This design was run with a modified .lib file in place of the original IHP SG13G2 PDK's. Gate delays, capacitances and power were changed (see the excerpt below), so these are not the results of the original IHP SG13G2. The PDK's .lef, .gds and wire RC files are unchanged.

--- src/rtl/clk_pkg.sv ---
// ============================================================================
// Module      : clk_pkg
// Description : Shared constants for the real-time clock and its load-port
//               master: load addresses, field limits and loader FSM states.
// Revision    : 1.0 - initial release
// ============================================================================
`default_nettype none

package clk_pkg;

    localparam logic [1:0] ADDR_SEC = 2'b00;
    localparam logic [1:0] ADDR_MIN = 2'b01;
    localparam logic [1:0] ADDR_HRS = 2'b10;

    localparam int MAX_SEC = 59;
    localparam int MAX_MIN = 59;
    localparam int MAX_HRS = 23;

    typedef enum logic [2:0] {
        ST_IDLE   = 3'd0,
        ST_WR_HRS = 3'd1,
        ST_GAP1   = 3'd2,
        ST_WR_MIN = 3'd3,
        ST_GAP2   = 3'd4,
        ST_WR_SEC = 3'd5,
        ST_FIN    = 3'd6
    } loader_state_e;

endpackage : clk_pkg

`default_nettype wire

--- src/rtl/time_set_loader.sv ---
// ============================================================================
// Module      : time_set_loader
// Description : Range-checks one time-set request and writes hours, minutes,
//               then seconds onto the real-time clock's load bus.
// Revision    : 1.0 - initial release
// ============================================================================
`default_nettype none

module time_set_loader
    import clk_pkg::*;
#(
    parameter int GAP_CYCLES = 1
) (
    input  logic       clk,
    input  logic       reset,
    input  logic       start,
    input  logic [4:0] set_hours,
    input  logic [5:0] set_minutes,
    input  logic [5:0] set_seconds,
    output logic       busy,
    output logic       done,
    output logic       error,
    output logic       load,
    output logic [1:0] addrs,
    output logic [5:0] data_out
);

    localparam bit         C_NO_GAP   = (GAP_CYCLES == 0);
    localparam logic [3:0] C_GAP_LAST = 4'(GAP_CYCLES - 1);

    loader_state_e state_q;
    logic [3:0]    gap_cnt_q;
    logic [5:0]    min_q;
    logic [5:0]    sec_q;
    logic          busy_q;
    logic          done_q;
    logic          error_q;
    logic          load_q;
    logic [1:0]    addrs_q;
    logic [5:0]    data_q;

    logic          range_err_d;

    assign range_err_d = (set_hours   > 5'(MAX_HRS)) ||
                         (set_minutes > 6'(MAX_MIN)) ||
                         (set_seconds > 6'(MAX_SEC));

    // Hours are driven onto the bus in the cycle after latching, so only
    // minutes and seconds need holding registers.
    always_ff @(posedge clk or posedge reset) begin
        if (reset) begin
            state_q   <= ST_IDLE;
            gap_cnt_q <= 4'd0;
            min_q     <= 6'd0;
            sec_q     <= 6'd0;
            busy_q    <= 1'b0;
            done_q    <= 1'b0;
            error_q   <= 1'b0;
            load_q    <= 1'b0;
            addrs_q   <= 2'b00;
            data_q    <= 6'd0;
        end else begin
            done_q  <= 1'b0;
            error_q <= 1'b0;
            load_q  <= 1'b0;
            addrs_q <= 2'b00;
            data_q  <= 6'd0;

            case (state_q)
                ST_IDLE: begin
                    if (start) begin
                        min_q <= set_minutes;
                        sec_q <= set_seconds;
                        if (range_err_d) begin
                            error_q <= 1'b1;
                        end else begin
                            state_q <= ST_WR_HRS;
                            busy_q  <= 1'b1;
                            load_q  <= 1'b1;
                            addrs_q <= ADDR_HRS;
                            data_q  <= {1'b0, set_hours};
                        end
                    end
                end

                ST_WR_HRS: begin
                    if (C_NO_GAP) begin
                        state_q <= ST_WR_MIN;
                        load_q  <= 1'b1;
                        addrs_q <= ADDR_MIN;
                        data_q  <= min_q;
                    end else begin
                        state_q   <= ST_GAP1;
                        gap_cnt_q <= C_GAP_LAST;
                    end
                end

                ST_GAP1: begin
                    if (gap_cnt_q == 4'd0) begin
                        state_q <= ST_WR_MIN;
                        load_q  <= 1'b1;
                        addrs_q <= ADDR_MIN;
                        data_q  <= min_q;
                    end else begin
                        gap_cnt_q <= gap_cnt_q - 4'd1;
                    end
                end

                ST_WR_MIN: begin
                    if (C_NO_GAP) begin
                        state_q <= ST_WR_SEC;
                        load_q  <= 1'b1;
                        addrs_q <= ADDR_SEC;
                        data_q  <= sec_q;
                    end else begin
                        state_q   <= ST_GAP2;
                        gap_cnt_q <= C_GAP_LAST;
                    end
                end

                ST_GAP2: begin
                    if (gap_cnt_q == 4'd0) begin
                        state_q <= ST_WR_SEC;
                        load_q  <= 1'b1;
                        addrs_q <= ADDR_SEC;
                        data_q  <= sec_q;
                    end else begin
                        gap_cnt_q <= gap_cnt_q - 4'd1;
                    end
                end

                ST_WR_SEC: begin
                    state_q <= ST_FIN;
                    busy_q  <= 1'b0;
                    done_q  <= 1'b1;
                end

                ST_FIN: begin
                    state_q <= ST_IDLE;
                end

                default: begin
                    state_q <= ST_IDLE;
                    busy_q  <= 1'b0;
                end
            endcase
        end
    end

    assign busy     = busy_q;
    assign done     = done_q;
    assign error    = error_q;
    assign load     = load_q;
    assign addrs    = addrs_q;
    assign data_out = data_q;

endmodule : time_set_loader

`default_nettype wire
--- config.mk ---
export PLATFORM = ihp-sg13g2
export DESIGN_NAME = time_set_loader
export DESIGN_NICKNAME = d
export VERILOG_FILES = /design/src/rtl/clk_pkg.sv /design/src/rtl/time_set_loader.sv
export SDC_FILE = /design/constraint.sdc
export NUM_CORES = 1
export LEC_CHECK = 0
export CAP_MARGIN = 20
export CORE_UTILIZATION = 60
export DETAILED_ROUTE_END_ITERATION = 10
export DONT_BUFFER_PORTS = 1
export LIB_FILES = /design/modified/sg13g2_stdcell_typ_1p20V_25C.lib
export PLACE_DENSITY_LB_ADDON = 0.05
export SLEW_MARGIN = 20
export SYNTH_ARGS = -nofsm -noshare
export SYNTH_HDL_FRONTEND = slang
export SYNTH_SLANG_ARGS = --single-unit
export TNS_END_PERCENT = 50
--- constraint.sdc ---
create_clock -name clk -period 1 [get_ports clk]
set_input_delay 0.1 -clock clk [delete_from_list [all_inputs] [get_ports clk]]
set_output_delay 0.1 -clock clk [all_outputs]
set_load 0.03 [all_outputs]
--- ihp-sg13g2_excerpts/config.mk ---
# From ihp-sg13g2/config.mk (excerpt)
# The design's config.mk overrides what is set with ?=.
export DONT_USE_CELLS += \
sg13g2_lgcp_1 \
sg13g2_sighold \
sg13g2_slgcp_1 \
sg13g2_dfrbp_2
export IO_PLACER_V ?= Metal2
export IO_PLACER_H ?= Metal3
export CORE_MARGIN ?= 17.5
export PLACE_DENSITY ?= 0.65
export MIN_ROUTING_LAYER    ?= Metal2
export MAX_ROUTING_LAYER    ?= Metal5
--- ihp-sg13g2_excerpts/tech.lef ---
# From ihp-sg13g2/lef/sg13g2_tech.lef (excerpt)
LAYER Metal1
  TYPE ROUTING ;
  DIRECTION HORIZONTAL ;
  PITCH 0.42 ;
  WIDTH 0.16 ;
END Metal1
LAYER Metal2
  TYPE ROUTING ;
  DIRECTION VERTICAL ;
  PITCH 0.48 ;
  WIDTH 0.20 ;
END Metal2
LAYER Metal3
  TYPE ROUTING ;
  DIRECTION HORIZONTAL ;
  PITCH 0.42 ;
  WIDTH 0.20 ;
END Metal3
LAYER Metal4
  TYPE ROUTING ;
  DIRECTION VERTICAL ;
  PITCH 0.48 ;
  WIDTH 0.20 ;
END Metal4
LAYER Metal5
  TYPE ROUTING ;
  DIRECTION HORIZONTAL ;
  PITCH 0.42 ;
  WIDTH 0.20 ;
END Metal5
# From ihp-sg13g2/lef/sg13g2_stdcell.lef (excerpt)
SITE CoreSite
  CLASS CORE ;
  SIZE 0.48 BY 3.78 ;
END CoreSite
--- ihp-sg13g2_excerpts/setRC.tcl ---
# From ihp-sg13g2/setRC.tcl (excerpt)
# Resistance in kohm and capacitance in pF, per um of wire. Final timing uses extracted values instead.
set_layer_rc -layer Metal2 -resistance 2.53519E-03 -capacitance 1.69121E-04
set_layer_rc -layer Metal3 -resistance 1.54329E-03 -capacitance 1.82832E-04
set_layer_rc -layer Metal4 -resistance 6.31424E-04 -capacitance 1.66454E-04
set_layer_rc -layer Metal5 -resistance 6.84051E-04 -capacitance 8.57431E-05
set_wire_rc -signal -resistance 2.07259E-03 -capacitance 1.73072E-04
set_wire_rc -clock -resistance 2.48603E-03 -capacitance 1.44812E-04
--- ihp-sg13g2_excerpts/modified/cells.lib ---
/* modified .lib (not the original values) */
/* Excerpt of the modified library that the flow read. It holds, for a selection of cell families,
   the type with the most total area after synthesis of run 1. Some cells of the worst setup path
   after synthesis of run 1 are included. Delay tables are given for some arcs of that path, cut to
   the rows and columns near its slews and loads. The other tables are samples, cut to their first
   index points. Other cells, attributes and tables are omitted. */
/* /design/modified/sg13g2_stdcell_typ_1p20V_25C.lib (modified) */
library (sg13g2_stdcell_typ_1p20V_25C) {
  delay_model : table_lookup;
  capacitive_load_unit (1,pf);
  leakage_power_unit : "1pW";
  time_unit : "1ns";
  voltage_unit : "1V";
  nom_voltage : 1.2;
  power_lut_template (POWER_7x7ds1) {
    variable_1 : input_transition_time;
    variable_2 : total_output_net_capacitance;
  }
  lu_table_template (TIMING_DELAY_7x7ds1) {
    variable_1 : input_net_transition;
    variable_2 : total_output_net_capacitance;
  }
  power_lut_template (passive_POWER_7x1ds1) {
    variable_1 : input_transition_time;
  }
  cell (sg13g2_a22oi_1) {
    area : 10.8486;
    cell_leakage_power : 268.009;
    pin (Y) {
      direction : "output";
      function : "!((A1*A2)+(B1*B2))";
      timing () {
        related_pin : "A1";
        timing_sense : negative_unate;
        timing_type : combinational;
        cell_rise (TIMING_DELAY_7x7ds1) {
          index_1 ("0.0186, 0.0966, 0.174");
          index_2 ("0.001, 0.0234, 0.039");
          values ( \
            "0.0519123, 0.178128, 0.264711", \
            "0.0787469, 0.210102, 0.297043", \
            "0.0947045, 0.236716, 0.324435" \
          );
        }
      }
      internal_power () {
        related_pin : "B2";
        rise_power (POWER_7x7ds1) {
          index_1 ("0.0186, 0.0966, 0.174");
          index_2 ("0.001, 0.0234");
          values ( \
            "0.00228175, 0.00249721", \
            "0.00204825, 0.00229782", \
            "0.00209446, 0.00228071" \
          );
        }
      }
    }
    pin (A1) {
      direction : "input";
      capacitance : 0.00285532;
    }
    pin (A2) {
      direction : "input";
      capacitance : 0.00284803;
    }
    pin (B1) {
      direction : "input";
      capacitance : 0.00279484;
    }
    pin (B2) {
      direction : "input";
      capacitance : 0.00277416;
    }
  }
  cell (sg13g2_and2_1) {
    area : 9.072;
    cell_leakage_power : 286.229;
    pin (X) {
      direction : "output";
      function : "(A*B)";
      timing () {
        related_pin : "A";
        timing_sense : positive_unate;
        timing_type : combinational;
        cell_rise (TIMING_DELAY_7x7ds1) {
          index_1 ("0.0186, 0.0966, 0.174");
          index_2 ("0.001, 0.0234, 0.039");
          values ( \
            "0.053038, 0.108066, 0.143028", \
            "0.0787898, 0.134596, 0.169498", \
            "0.0956888, 0.152156, 0.187238" \
          );
        }
      }
    }
    pin (A) {
      direction : "input";
      capacitance : 0.00175437;
    }
    pin (B) {
      direction : "input";
      capacitance : 0.00174992;
    }
  }
  cell (sg13g2_buf_4) {
    area : 14.5152;
    cell_leakage_power : 519.525;
    pin (X) {
      direction : "output";
      function : "A";
    }
    pin (A) {
      direction : "input";
      capacitance : 0.00273959;
    }
  }
  cell (sg13g2_buf_8) {
    area : 23.5872;
    pin (X) {
      direction : "output";
      function : "A";
      timing () {
        related_pin : "A";
        timing_sense : positive_unate;
        timing_type : combinational;
        cell_fall (TIMING_DELAY_7x7ds1) {
          index_1 ("0.0186, 0.0966");
          index_2 ("0.001, 0.1872, 0.312");
          values ( \
            "0.0605192, 0.123441, 0.15773", \
            "0.0961901, 0.160273, 0.19462" \
          );
        }
      }
    }
    pin (A) {
      direction : "input";
      capacitance : 0.00633868;
    }
  }
  cell (sg13g2_dfrbpq_1) {
    area : 48.9888;
    cell_leakage_power : 571.778;
    pin (Q) {
      direction : "output";
      function : "IQ";
      timing () {
        related_pin : "CLK";
        timing_sense : non_unate;
        timing_type : rising_edge;
        cell_fall (TIMING_DELAY_7x7ds1) {
          index_1 ("0.0186, 0.0966");
          index_2 ("0.001, 0.0234");
          values ( \
            "0.131142, 0.17775", \
            "0.16311, 0.209825" \
          );
        }
      }
    }
    pin (CLK) {
      direction : "input";
      capacitance : 0.00188338;
      internal_power () {
        rise_power (passive_POWER_7x1ds1) {
          index_1 ("0.0186, 0.0966, 0.174");
          values ( \
            "0.00596527, 0.00575667, 0.00577093" \
          );
        }
      }
    }
    pin (D) {
      direction : "input";
      capacitance : 0.000965342;
    }
    pin (RESET_B) {
      direction : "input";
      capacitance : 0.00345893;
    }
    ff (IQ,IQN) {
      clear : "RESET_B'";
      clocked_on : "CLK";
      next_state : "D";
    }
  }
  cell (sg13g2_inv_1) {
    area : 5.4432;
    cell_leakage_power : 139.237;
    pin (Y) {
      direction : "output";
      function : "!(A)";
      timing () {
        related_pin : "A";
        timing_sense : negative_unate;
        timing_type : combinational;
        cell_rise (TIMING_DELAY_7x7ds1) {
          index_1 ("0.0186, 0.0966, 0.174");
          index_2 ("0.001, 0.0234");
          values ( \
            "0.0158348, 0.0653706", \
            "0.0306717, 0.0980818", \
            "0.0380837, 0.123993" \
          );
        }
      }
    }
    pin (A) {
      direction : "input";
      capacitance : 0.00197854;
    }
  }
  cell (sg13g2_mux2_1) {
    area : 18.144;
    cell_leakage_power : 421.24;
    pin (X) {
      direction : "output";
      function : "(!S*A0)+(S*A1)";
      timing () {
        related_pin : "A0";
        timing_sense : positive_unate;
        timing_type : combinational;
        cell_rise (TIMING_DELAY_7x7ds1) {
          index_1 ("0.0186, 0.0966");
          index_2 ("0.001, 0.0234");
          values ( \
            "0.06221, 0.117818", \
            "0.0901744, 0.146045" \
          );
        }
      }
      internal_power () {
        related_pin : "S";
        rise_power (POWER_7x7ds1) {
          index_1 ("0.0186, 0.0966");
          index_2 ("0.001, 0.0234, 0.039");
          values ( \
            "0.00689835, 0.0071876, 0.0072085", \
            "0.00682893, 0.00710351, 0.0071479" \
          );
        }
      }
    }
    pin (A0) {
      direction : "input";
      capacitance : 0.00211322;
    }
    pin (A1) {
      direction : "input";
      capacitance : 0.0021923;
    }
    pin (S) {
      direction : "input";
      capacitance : 0.00383824;
    }
  }
  cell (sg13g2_nand3_1) {
    area : 9.072;
    cell_leakage_power : 163.907;
    pin (Y) {
      direction : "output";
      function : "!(A*B*C)";
      timing () {
        related_pin : "C";
        timing_sense : negative_unate;
        timing_type : combinational;
        cell_fall (TIMING_DELAY_7x7ds1) {
          index_1 ("0.0186, 0.0966");
          index_2 ("0.001, 0.0234");
          values ( \
            "0.0628662, 0.211764", \
            "0.0911822, 0.246139" \
          );
        }
      }
    }
    pin (A) {
      direction : "input";
      capacitance : 0.0025342;
    }
    pin (B) {
      direction : "input";
      capacitance : 0.00264835;
    }
    pin (C) {
      direction : "input";
      capacitance : 0.00262167;
    }
  }
  cell (sg13g2_nor2_1) {
    area : 7.2576;
    cell_leakage_power : 114.434;
    pin (Y) {
      direction : "output";
      function : "!(A+B)";
    }
    pin (A) {
      direction : "input";
      capacitance : 0.00261498;
    }
    pin (B) {
      direction : "input";
      capacitance : 0.00251039;
    }
  }
  cell (sg13g2_nor2_2) {
    area : 10.8864;
    pin (Y) {
      direction : "output";
      function : "!(A+B)";
      timing () {
        related_pin : "B";
        timing_sense : negative_unate;
        timing_type : combinational;
        cell_rise (TIMING_DELAY_7x7ds1) {
          index_1 ("0.0186, 0.0966, 0.174");
          index_2 ("0.001, 0.0234, 0.039");
          values ( \
            "0.0236063, 0.0754811, 0.110181", \
            "0.0392045, 0.101264, 0.136743", \
            "0.047231, 0.122826, 0.161443" \
          );
        }
      }
    }
    pin (A) {
      direction : "input";
      capacitance : 0.00499086;
    }
    pin (B) {
      direction : "input";
      capacitance : 0.00481972;
    }
  }
  cell (sg13g2_o21ai_1) {
    area : 9.072;
    cell_leakage_power : 235.55;
    pin (Y) {
      direction : "output";
      function : "!((A1+A2)*B1)";
      timing () {
        related_pin : "A1";
        timing_sense : negative_unate;
        timing_type : combinational;
        cell_rise (TIMING_DELAY_7x7ds1) {
          index_1 ("0.0186, 0.0966, 0.174");
          index_2 ("0.001, 0.0234, 0.039");
          values ( \
            "0.0568153, 0.190083, 0.281336", \
            "0.0810461, 0.217627, 0.309121", \
            "0.0968014, 0.2412, 0.333029" \
          );
        }
      }
    }
    pin (A1) {
      direction : "input";
      capacitance : 0.00310183;
    }
    pin (A2) {
      direction : "input";
      capacitance : 0.00307335;
    }
    pin (B1) {
      direction : "input";
      capacitance : 0.00295286;
    }
  }
  cell (sg13g2_or2_1) {
    area : 9.072;
    cell_leakage_power : 160.853;
    pin (X) {
      direction : "output";
      function : "(A+B)";
      timing () {
        related_pin : "A";
        timing_sense : positive_unate;
        timing_type : combinational;
        cell_rise (TIMING_DELAY_7x7ds1) {
          index_1 ("0.0186, 0.0966, 0.174");
          index_2 ("0.001, 0.0234, 0.039");
          values ( \
            "0.0580577, 0.126011, 0.170747", \
            "0.0963363, 0.164829, 0.209619", \
            "0.121022, 0.19041, 0.235158" \
          );
        }
      }
    }
    pin (A) {
      direction : "input";
      capacitance : 0.00187625;
    }
    pin (B) {
      direction : "input";
      capacitance : 0.00174581;
    }
  }
}
(results with the modified .lib)
* Word-level counts from Yosys, hierarchy flattened
Cells that the tools add are included.
Word-level totals: flip-flop bits (word level) 31, output and inout bits 12, word-level logic and storage cells 65
Operators by class: $add $sub $neg 1, order comparisons 3, equal/unequal tests 11, mux-type cells 27, bitwise operators 1, reduce and logical (&&, ||, !) cells 12
Operator list (count):
- 3-bit one-hot mux with 6 select lines | 1
- 6-bit one-hot mux with 3 select lines | 1
- 6-bit > comparator (second input constant) | 2
- 3-bit two-way mux | 4
- 6-bit two-way mux | 2
- 1-bit two-way mux | 10
- 5-bit two-way mux | 2
- 2-bit inequality test (second input constant) | 5
- 3-bit == test (second input constant) | 3
- 4-bit one-hot mux with 2 select lines | 1
- 3-bit by 2-bit == test with 1-bit output (second input constant) | 2
- 5-bit > comparator (second input constant) | 1
- 5-bit OR reduction | 1
- 4-bit zero test | 1
- 2-bit two-way mux | 2
- 4-bit two-way mux | 1
- 1-bit one-hot mux with 2 select lines | 2
- 2-bit one-hot mux with 2 select lines | 1
- 2-bit AND reduction | 2
- 4-bit AND reduction | 1
- 2-bit OR reduction | 2
- 4-bit by 1-bit subtractor with 4-bit output (second input constant) | 1
- 3-bit by 1-bit == test with 1-bit output (second input constant) | 1
- 3-bit zero test | 1
- 4 further kinds | 5

* Depth between registers and ports, before layout
Gate-level depths: netlist of run 1.
depth after elaboration 6, mapped depth 6

* Worst setup path after synthesis of run 1
OpenSTA, ideal clock, no wires.
path type register to register, start register state_q[1], end register data_q[3], in the netlist data_out[3], library setup time 0.105 ns, arrival 0.614 ns, data required time 0.895 ns, path slack 0.281 ns, cell stages (with the launch flop) 7, buffers on the path 2, cells stage by stage dfrbpq_1 > buf_8 > nor2_2 > nand3_1 > buf_4 > nand3b_1 > o21ai_1
Between the ends: cells in the longest elaborated chain, start to end 2, elaborated cells between the ends (all ways) 4, those cells by class 2 x eq/ne; 1 x mux; 1 x reduce/logical
RTL lines:
- start, declared | line time_set_loader.sv:31 | loader_state_e state_q;
- start signal, assigned | line time_set_loader.sv:52 | state_q <= ST_IDLE;
- start signal, assigned | line time_set_loader.sv:77 | state_q <= ST_WR_HRS;
- start signal, assigned | line time_set_loader.sv:88 | state_q <= ST_WR_MIN;
- 3-bit == test (tied with other cells) | line time_set_loader.sv:69 | case (state_q)
- 6-bit one-hot mux with 3 select lines * | line time_set_loader.sv:69
- end signal, assigned | line time_set_loader.sv:81 | data_q <= {1'b0, set_hours};
- end signal, assigned | line time_set_loader.sv:91 | data_q <= min_q;
- end signal, assigned | line time_set_loader.sv:103 | data_q <= min_q;
- end, declared | line time_set_loader.sv:40 | logic [5:0] data_q;
Mark *: on every way between the ends. The rest lies on a longest branch, timed or not. A chain may end at the register's enable or synchronous reset.

* Final worst setup path of run 1
start register state_q[1], end register min_q[0]
Between the ends: cells in the longest elaborated chain, start to end 2
RTL lines:
- 3-bit zero test | line time_set_loader.sv:69
- 2-bit AND reduction (no line)
- end signal, assigned | line time_set_loader.sv:72 | min_q <= set_minutes;
- end, declared | line time_set_loader.sv:33 | logic [5:0] min_q;
No other way between the ends.

* Cells and area after synthesis of run 1, for the excerpt's cell types
Cells by type:
- dfrbpq_1 | count 31, total area 1518.7 µm²
- mux2_1 | count 12, total area 217.7 µm²
- a22oi_1 | count 8, total area 86.8 µm²
- nand3_1 | count 9, total area 81.6 µm²
- nor2_1 | count 11, total area 79.8 µm²
- o21ai_1 | count 7, total area 63.5 µm²
- or2_1 | count 5, total area 45.4 µm²
- buf_4 | count 2, total area 29.0 µm²
- inv_1 | count 5, total area 27.2 µm²
- buf_8 | count 1, total area 23.6 µm²
- nor2_2 | count 1, total area 10.9 µm²
- and2_1 | count 1, total area 9.1 µm²
- types not in the excerpt (14) | count 33, total area 337.5 µm²
- all cells | count 126, total area 2530.8 µm²

* Slew, load and delay along the worst setup path after synthesis of run 1
OpenSTA, ideal clock, no wires.
Launch: path type register to register, clock arrival at the launching flip-flop 0.0000 ns
Arc by arc:
- dfrbpq_1 | arc CLK -> Q, transitions rise -> fall, input slew 0.0000 ns, fanout 1, output load 0.0062 pF, cell delay 0.1344 ns
- buf_8 | arc A -> X, transitions fall -> fall, input slew 0.0251 ns, fanout 8, output load 0.0204 pF, cell delay 0.0700 ns
- nor2_2 | arc B -> Y, transitions fall -> rise, input slew 0.0225 ns, fanout 3, output load 0.0074 pF, cell delay 0.0393 ns
- nand3_1 | arc C -> Y, transitions rise -> fall, input slew 0.0381 ns, fanout 1, output load 0.0026 pF, cell delay 0.0808 ns
- buf_4 | arc A -> X, transitions fall -> fall, input slew 0.0531 ns, fanout 6, output load 0.0206 pF, cell delay 0.0890 ns
- nand3b_1 | arc A_N -> Y, transitions fall -> fall, input slew 0.0304 ns, fanout 2, output load 0.0059 pF, cell delay 0.1223 ns
- o21ai_1 | arc A1 -> Y, transitions fall -> rise, input slew 0.0870 ns, fanout 1, output load 0.0010 pF, cell delay 0.0778 ns
At the end point: arrival 0.6137 ns, data required time 0.8949 ns, path slack 0.2812 ns

(results with the modified .lib)
==> results.json, run 1 <==
{
  "status": "finished clean",
  "cp-end-kind": "register",
  "die_w_um": 100,
  "hpwl_um": 3090,
  "ant_nets": 0,
  "tapCellCount": 0,
  "path_cells": "nor2_2, nand3_1, buf_1, mux2_1",
  "syn_nets": 146,
  "gr-usage-metal4": 0.000996,
  "p_per_area_mw_per_mm2": 919,
  "drt-total-wl_um": 4300,
  "antenna_found_initial": 0,
  "grt_overflow": 0,
  "start_util": 0.651,
  "drcViolationCount": 0,
  "intPower_mw": 1.75,
  "r2r_end": "min_q[0]",
  "reg2reg_slack_ns": 0.14,
  "insertedDiodeCount": 0,
  "ys_warn_count": 1,
  "grt_start_max_net_pins": 9,
  "min_period_over_period": 0.856,
  "synth_top_flop_cell": "dfrbpq_1",
  "clock_latency_ns": 0.20,
  "busiest_layer": "Metal2",
  "cp_slowest_stage_delay_ns": 0.20,
  "p_switching_mw": 0.888,
  "drive_gt1_frac": 0.0903,
  "grt_use_metal3": 0.110,
  "crit_end": "min_q[0]",
  "critPathMaxFanout": 8,
  "syn-instance-count": 126,
  "cts_tree": "built",
  "dieHeight_um": 100,
  "grt.total_usage": 0.0610,
  "clock-root-buffer": "buf_2",
  "max_freq_mhz": 1170,
  "htreeDepth": 3,
  "grt_pass1_wl_um": 6220,
  "worstSetupStartpointType": "register",
  "finalHoldViolations": 0,
  "core-area_mm2": 0.00389,
  "post_drt_via_cell_ratio": 6.48,
  "ir_worst_vdd_uv": 5830,
  "ys_ff_latch": 31,
  "avgSynthCellArea_um2": 20.1,
  "num_io_pins": 32,
  "gp_congestion": 0.501,
  "criticalPathCategory": "register to register",
  "cts_resized": 0,
  "power_switching_share": 0.337,
  "p_leak_nw": 128,
  "hold_buffers": 4,
  "hold_class": "input pin to register",
  "cts_setup_buffers": 0,
  "timing.critical_path.from": "state_q[1]",
  "row_count": 16,
  "die_area_mm2": 0.00999,
  "timing.hold.ws_ns": 0.0397,
  "fin_crit_ns": 0.856,
  "clkTransAtPathRegs_ns": 0.05,
  "rsz0062_at_grt": "no",
  "slowest_stage": "dfrbpq_1",
  "skew_ns": 0.0113,
  "syn-cell-area_mm2": 0.00253,
  "worstMarginPinSlew_ns": 0.190,
  "synth.distinct_cells": 26,
  "vias": 1004,
  "rr_worst_depth": 4,
  "dr.pass1.iters": 4,
  "holdCritStartpoint": "set_hours[4]",
  "grtUsagemetal2": 0.136,
  "slew_headroom": 0.924,
  "grt_pass1_vias": 972,
  "r2r_start": "state_q[1]",
  "cts_buffer_depth": 2,
  "finalSetupViolations": 0,
  "seqPwrFrac": 0.604,
  "final_max_slew_viol_count": 0,
  "portBuffers": 0,
  "drtIter0Drc": 63,
  "num-nets-final": 176,
  "worstPathArrival_ns": 0.95,
  "area_growth_pct": 13.3,
  "maxCapViolations": 0,
  "share_comb_of_total_power": 0.254,
  "tns_ns": 0,
  "cp.required_ns": 1.09,
  "cts_buffers": 9,
  "drv_fanout": 0,
  "pwr-share-clk": 0.142,
  "cts_sinks": 31,
  "wl_per_cell_um": 27.8,
  "yosysSeqAreaShare": 0.600
}
## flip-flops by register name, indices dropped and copies added, names as in the netlist
name       flops
state_q        3
data_out       6
busy           1
gap_cnt_q      4
error          1
addrs          2
min_q          6
load           1
done           1
sec_q          6
## through the flow
stage,total power [mW],utilization,worst slack [ns],cell area [um2],std cells
finish,2.63,0.737,0.144,2870,155
global route,2.82,0.737,0.0424,2870,155
CTS,2.62,0.687,0.143,2670,143
detailed placement,2.24,0.648,0.155,2520,129
global placement,2.22,0.648,0.203,2520,129
floorplan,2.10,-,0.281,2530,126
## cell usage after synthesis, types with 2 or more instances
master	instances	area share
a22oi_1	8	0.034
buf_4	2	0.011
mux2_1	12	0.086
nor2b_1	3	0.011
a21oi_1	3	0.011
nand2_1	4	0.011
nand3_1	9	0.032
or2_1	5	0.018
buf_2	2	0.0072
nand2b_1	5	0.018
nand4_1	4	0.017
inv_1	5	0.011
nor2_1	11	0.032
dfrbpq_1	31	0.60
nor3_2	2	0.013
o21ai_1	7	0.025
a21o_1	4	0.020
## how the worst min path moves through the flow
stage | end | slack [ns] | depth (start not counted)
floorplan | data_out[3] | 0.20 | 2
global placement | min_q[0] | 0.20 | 1
detailed placement | sec_q[1] | 0.21 | 1
CTS | min_q[3] | 0.0003 | 1
global route | data_out[3] | 0.01 | 2
finish | data_out[4] | 0.04 | 2
## metal layers
| metal | part of all wire | routed length [um] |
|---|---|---|
| Metal5 | 0.0016 | 7 |
| Metal4 | 0.031 | 135 |
| Metal3 | 0.47 | 2040 |
| Metal2 | 0.49 | 2120 |
## final cells by class
type                            instances  area (um2)
Sequential cell                        31        1520
Inverter                                6        38.1
Timing Repair Buffer                   25         328
Multi-Input combinational cell         83         896
Clock buffer                            9        81.6
Clock inverter                          1        5.44
Fill cell                             161        1020
## layout by cell type, fill, tap and decap left out, drive strengths merged, types with 3 or more instances in the layout
master | Yosys | layout
dfrbpq | 31 | 31
buf | 6 | 18
dlygate4sd3 | 0 | 16
mux2 | 12 | 12
nor2 | 12 | 12
nand3 | 9 | 9
a22oi | 8 | 8
o21ai | 7 | 7
inv | 6 | 7
nand2b | 5 | 5
or2 | 5 | 5
nand2 | 4 | 4
nand4 | 4 | 4
a21o | 4 | 4
a21oi | 3 | 3
nor2b | 3 | 3
nor3 | 3 | 3
## cells by family (layout without fill, tap and decap cells)
family	count (synthesis)	after routing	synth area share
buffers and inverters	12	41	0.0459
muxes	12	12	0.0860
AOI/OAI and AO/OA	22	22	0.0902
and+or+nand+nor	49	49	0.178
DFF	31	31	0.600
## power groups by stage
stage,Sequential (mW),Clock [mW],Combinational [mW]
floorplan,1.50,0,0.598
global placement,1.60,0,0.617
detailed placement,1.61,0,0.628
CTS,1.60,0.374,0.642
global route,1.64,0.424,0.756
finish,1.59,0.373,0.669
## critical path: cells and delay by family, from the launching register on
kind,cells,cell delay (ns)
buffers and inverters,1,0.19
AND/OR/NAND/NOR,2,0.23
multiplexers,1,0.13
flip-flops,1,0.20
No activity file was read; power rests on OpenSTA's default activity.
==> inputs of run 2 (changes only) <==
--- a/config.mk
+++ b/config.mk
@@ -9,6 +9,7 @@
 export CORE_UTILIZATION = 60
 export DETAILED_ROUTE_END_ITERATION = 10
 export DONT_BUFFER_PORTS = 1
+export GPL_TIMING_DRIVEN = 0
 export LIB_FILES = /design/modified/sg13g2_stdcell_typ_1p20V_25C.lib
 export PLACE_DENSITY_LB_ADDON = 0.05
 export SLEW_MARGIN = 20
(results with the modified .lib)
==> results.json, run 2 (synthesis results as in run 1) <==
{
  "row_count": 16,
  "htreeDepth": 3,
  "vias": 1006,
  "start_util": 0.651,
  "cts_buffer_depth": 2,
  "final_max_slew_viol_count": 0,
  "grt_start_max_net_pins": 9,
  "status": "finished clean",
  "clkTransAtPathRegs_ns": 0.04,
  "timing.hold.ws_ns": 0.0333,
  "final_common_cell": "dfrbpq_1",
  "slowest_stage": "dfrbpq_1",
  "area_growth_pct": 17.1,
  "clock-root-buffer": "buf_2",
  "skew_ns": 0.0132,
  "portBuffers": 0,
  "fin_cells": 161,
  "ir_worst_vdd_uv": 3390,
  "core-area_mm2": 0.00389,
  "maxCapViolations": 0,
  "finalSetupViolations": 0,
  "post_drt_via_cell_ratio": 6.25,
  "final_cell_mix": "31 x dfrbpq_1, 18 x dlygate4sd3_1, 12 x buf_2, 12 x mux2_1, 11 x nor2_1",
  "drcViolationCount": 0,
  "cp.required_ns": 1.10,
  "antenna_found_initial": 0,
  "cp-end-kind": "register",
  "setup_ws_ns": 0.0695,
  "p_per_area_mw_per_mm2": 920,
  "placedInstanceArea_mm2": 0.00258,
  "multi_input_area_um2": 896,
  "cts_sinks": 31,
  "cp_slowest_stage_delay_ns": 0.15,
  "fin_area_mm2": 0.00296,
  "die_w_um": 100,
  "finalHoldViolations": 0,
  "hpwl_um": 3300,
  "ant_nets": 0,
  "cts_tree": "built",
  "cts_buffers": 9,
  "slew_headroom": 0.920,
  "wl_per_cell_um": 28.8,
  "criticalPathCategory": "register to register",
  "drive_gt1_frac": 0.118,
  "grt_pass1_vias": 1027,
  "grt_pass1_wl_um": 6900,
  "grt.total_usage": 0.0699,
  "min_period_over_period": 0.930,
  "drtIter0Drc": 38,
  "insertedDiodeCount": 0,
  "p_leak_nw": 120,
  "finalPower_mw": 2.73,
  "grt_overflow": 0,
  "dr.pass1.iters": 4,
  "gp_congestion": 0.492,
  "clock_latency_ns": 0.21,
  "drt-total-wl_um": 4630,
  "worstMarginPinSlew_ns": 0.199,
  "drv_fanout": 0,
  "n_fill_cell": 160,
  "tapCellCount": 0,
  "num_io_pins": 32,
  "max_freq_mhz": 1070,
  "dp.cells": 133,
  "fin_crit_ns": 0.930,
  "worstPathArrival_ns": 1.03,
  "num-nets-final": 182,
  "path_cells": "buf_2, inv_4, nand3_1, buf_4, buf_4, buf_2, mux2_1",
  "critPathMaxFanout": 8,
  "hold_class": "input pin to register",
  "die_area_mm2": 0.00999,
  "seq_area_mm2": 0.00152,
  "worstSetupStartpointType": "register",
  "cts_setup_buffers": 0,
  "pre_cts_ws_ns": 0.0405,
  "dieHeight_um": 100
}
[run 2: path summary, 6_finish.rpt]
kind,end,cells after the start,slack (ns),startpoint
setup / recovery,sec_q[2],7,0.07,state_q[0]
hold / removal,data_out[4],2,0.03,set_hours[3]
setup reg to reg,sec_q[2],7,0.07,state_q[0]
hold reg to reg,gap_cnt_q[3],2,0.25,gap_cnt_q[3]
max in group asynchronous,data_out[2],3,0.58,reset
min in group asynchronous,sec_q[4],1,0.05,reset
[run 2: metal layers]
metal | global-route usage | vias to the layer above | wire length, um
Metal1 | - | 535 | -
Metal2 | 0.186 | 457 | 2490
Metal3 | 0.104 | 12 | 2050
Metal4 | 0 | 2 | 77
Metal5 | 0 | - | 16
[run 2: through the flow]
step                      setup TNS, ns   util
after detailed placement              0  0.664
after global routing           -0.00120  0.762
after global placement                0  0.651
after floorplan                       0      -
after CTS                             0  0.741
final                                 0  0.762
[run 2: report_power, final]
part | total [mW] | switching [mW] | internal (mW)
Combinational | 0.807 | 0.401 | 0.406
Clock | 0.372 | 0.220 | 0.151
Sequential | 1.55 | 0.294 | 1.26
Total | 2.73 | 0.915 | 1.81
[run 2: what timing repair did]
item                                    in CTS  in global routing
endpoints found under the hold margin       13                  5
hold buffers                                13                  5
gates resized for setup                      0                  1
endpoints found under the setup margin       0                  7
[run 2: critical path: cells and delay by family, from the launching register on]
kind          cells  cell delay (ns)
flops             1             0.15
simple gates      1             0.05
mux               1             0.15
buf+inv           5             0.49
[run 2: cell type report]
| cell class | instances | area share |
|---|---|---|
| Buffer | 6 | 0.0263 |
| Clock buffer | 9 | 0.0275 |
| Clock inverter | 1 | 0.00184 |
| Inverter | 6 | 0.0129 |
| Multi-Input combinational cell | 83 | 0.302 |
| Sequential cell | 31 | 0.512 |
| Timing Repair Buffer | 25 | 0.117 |
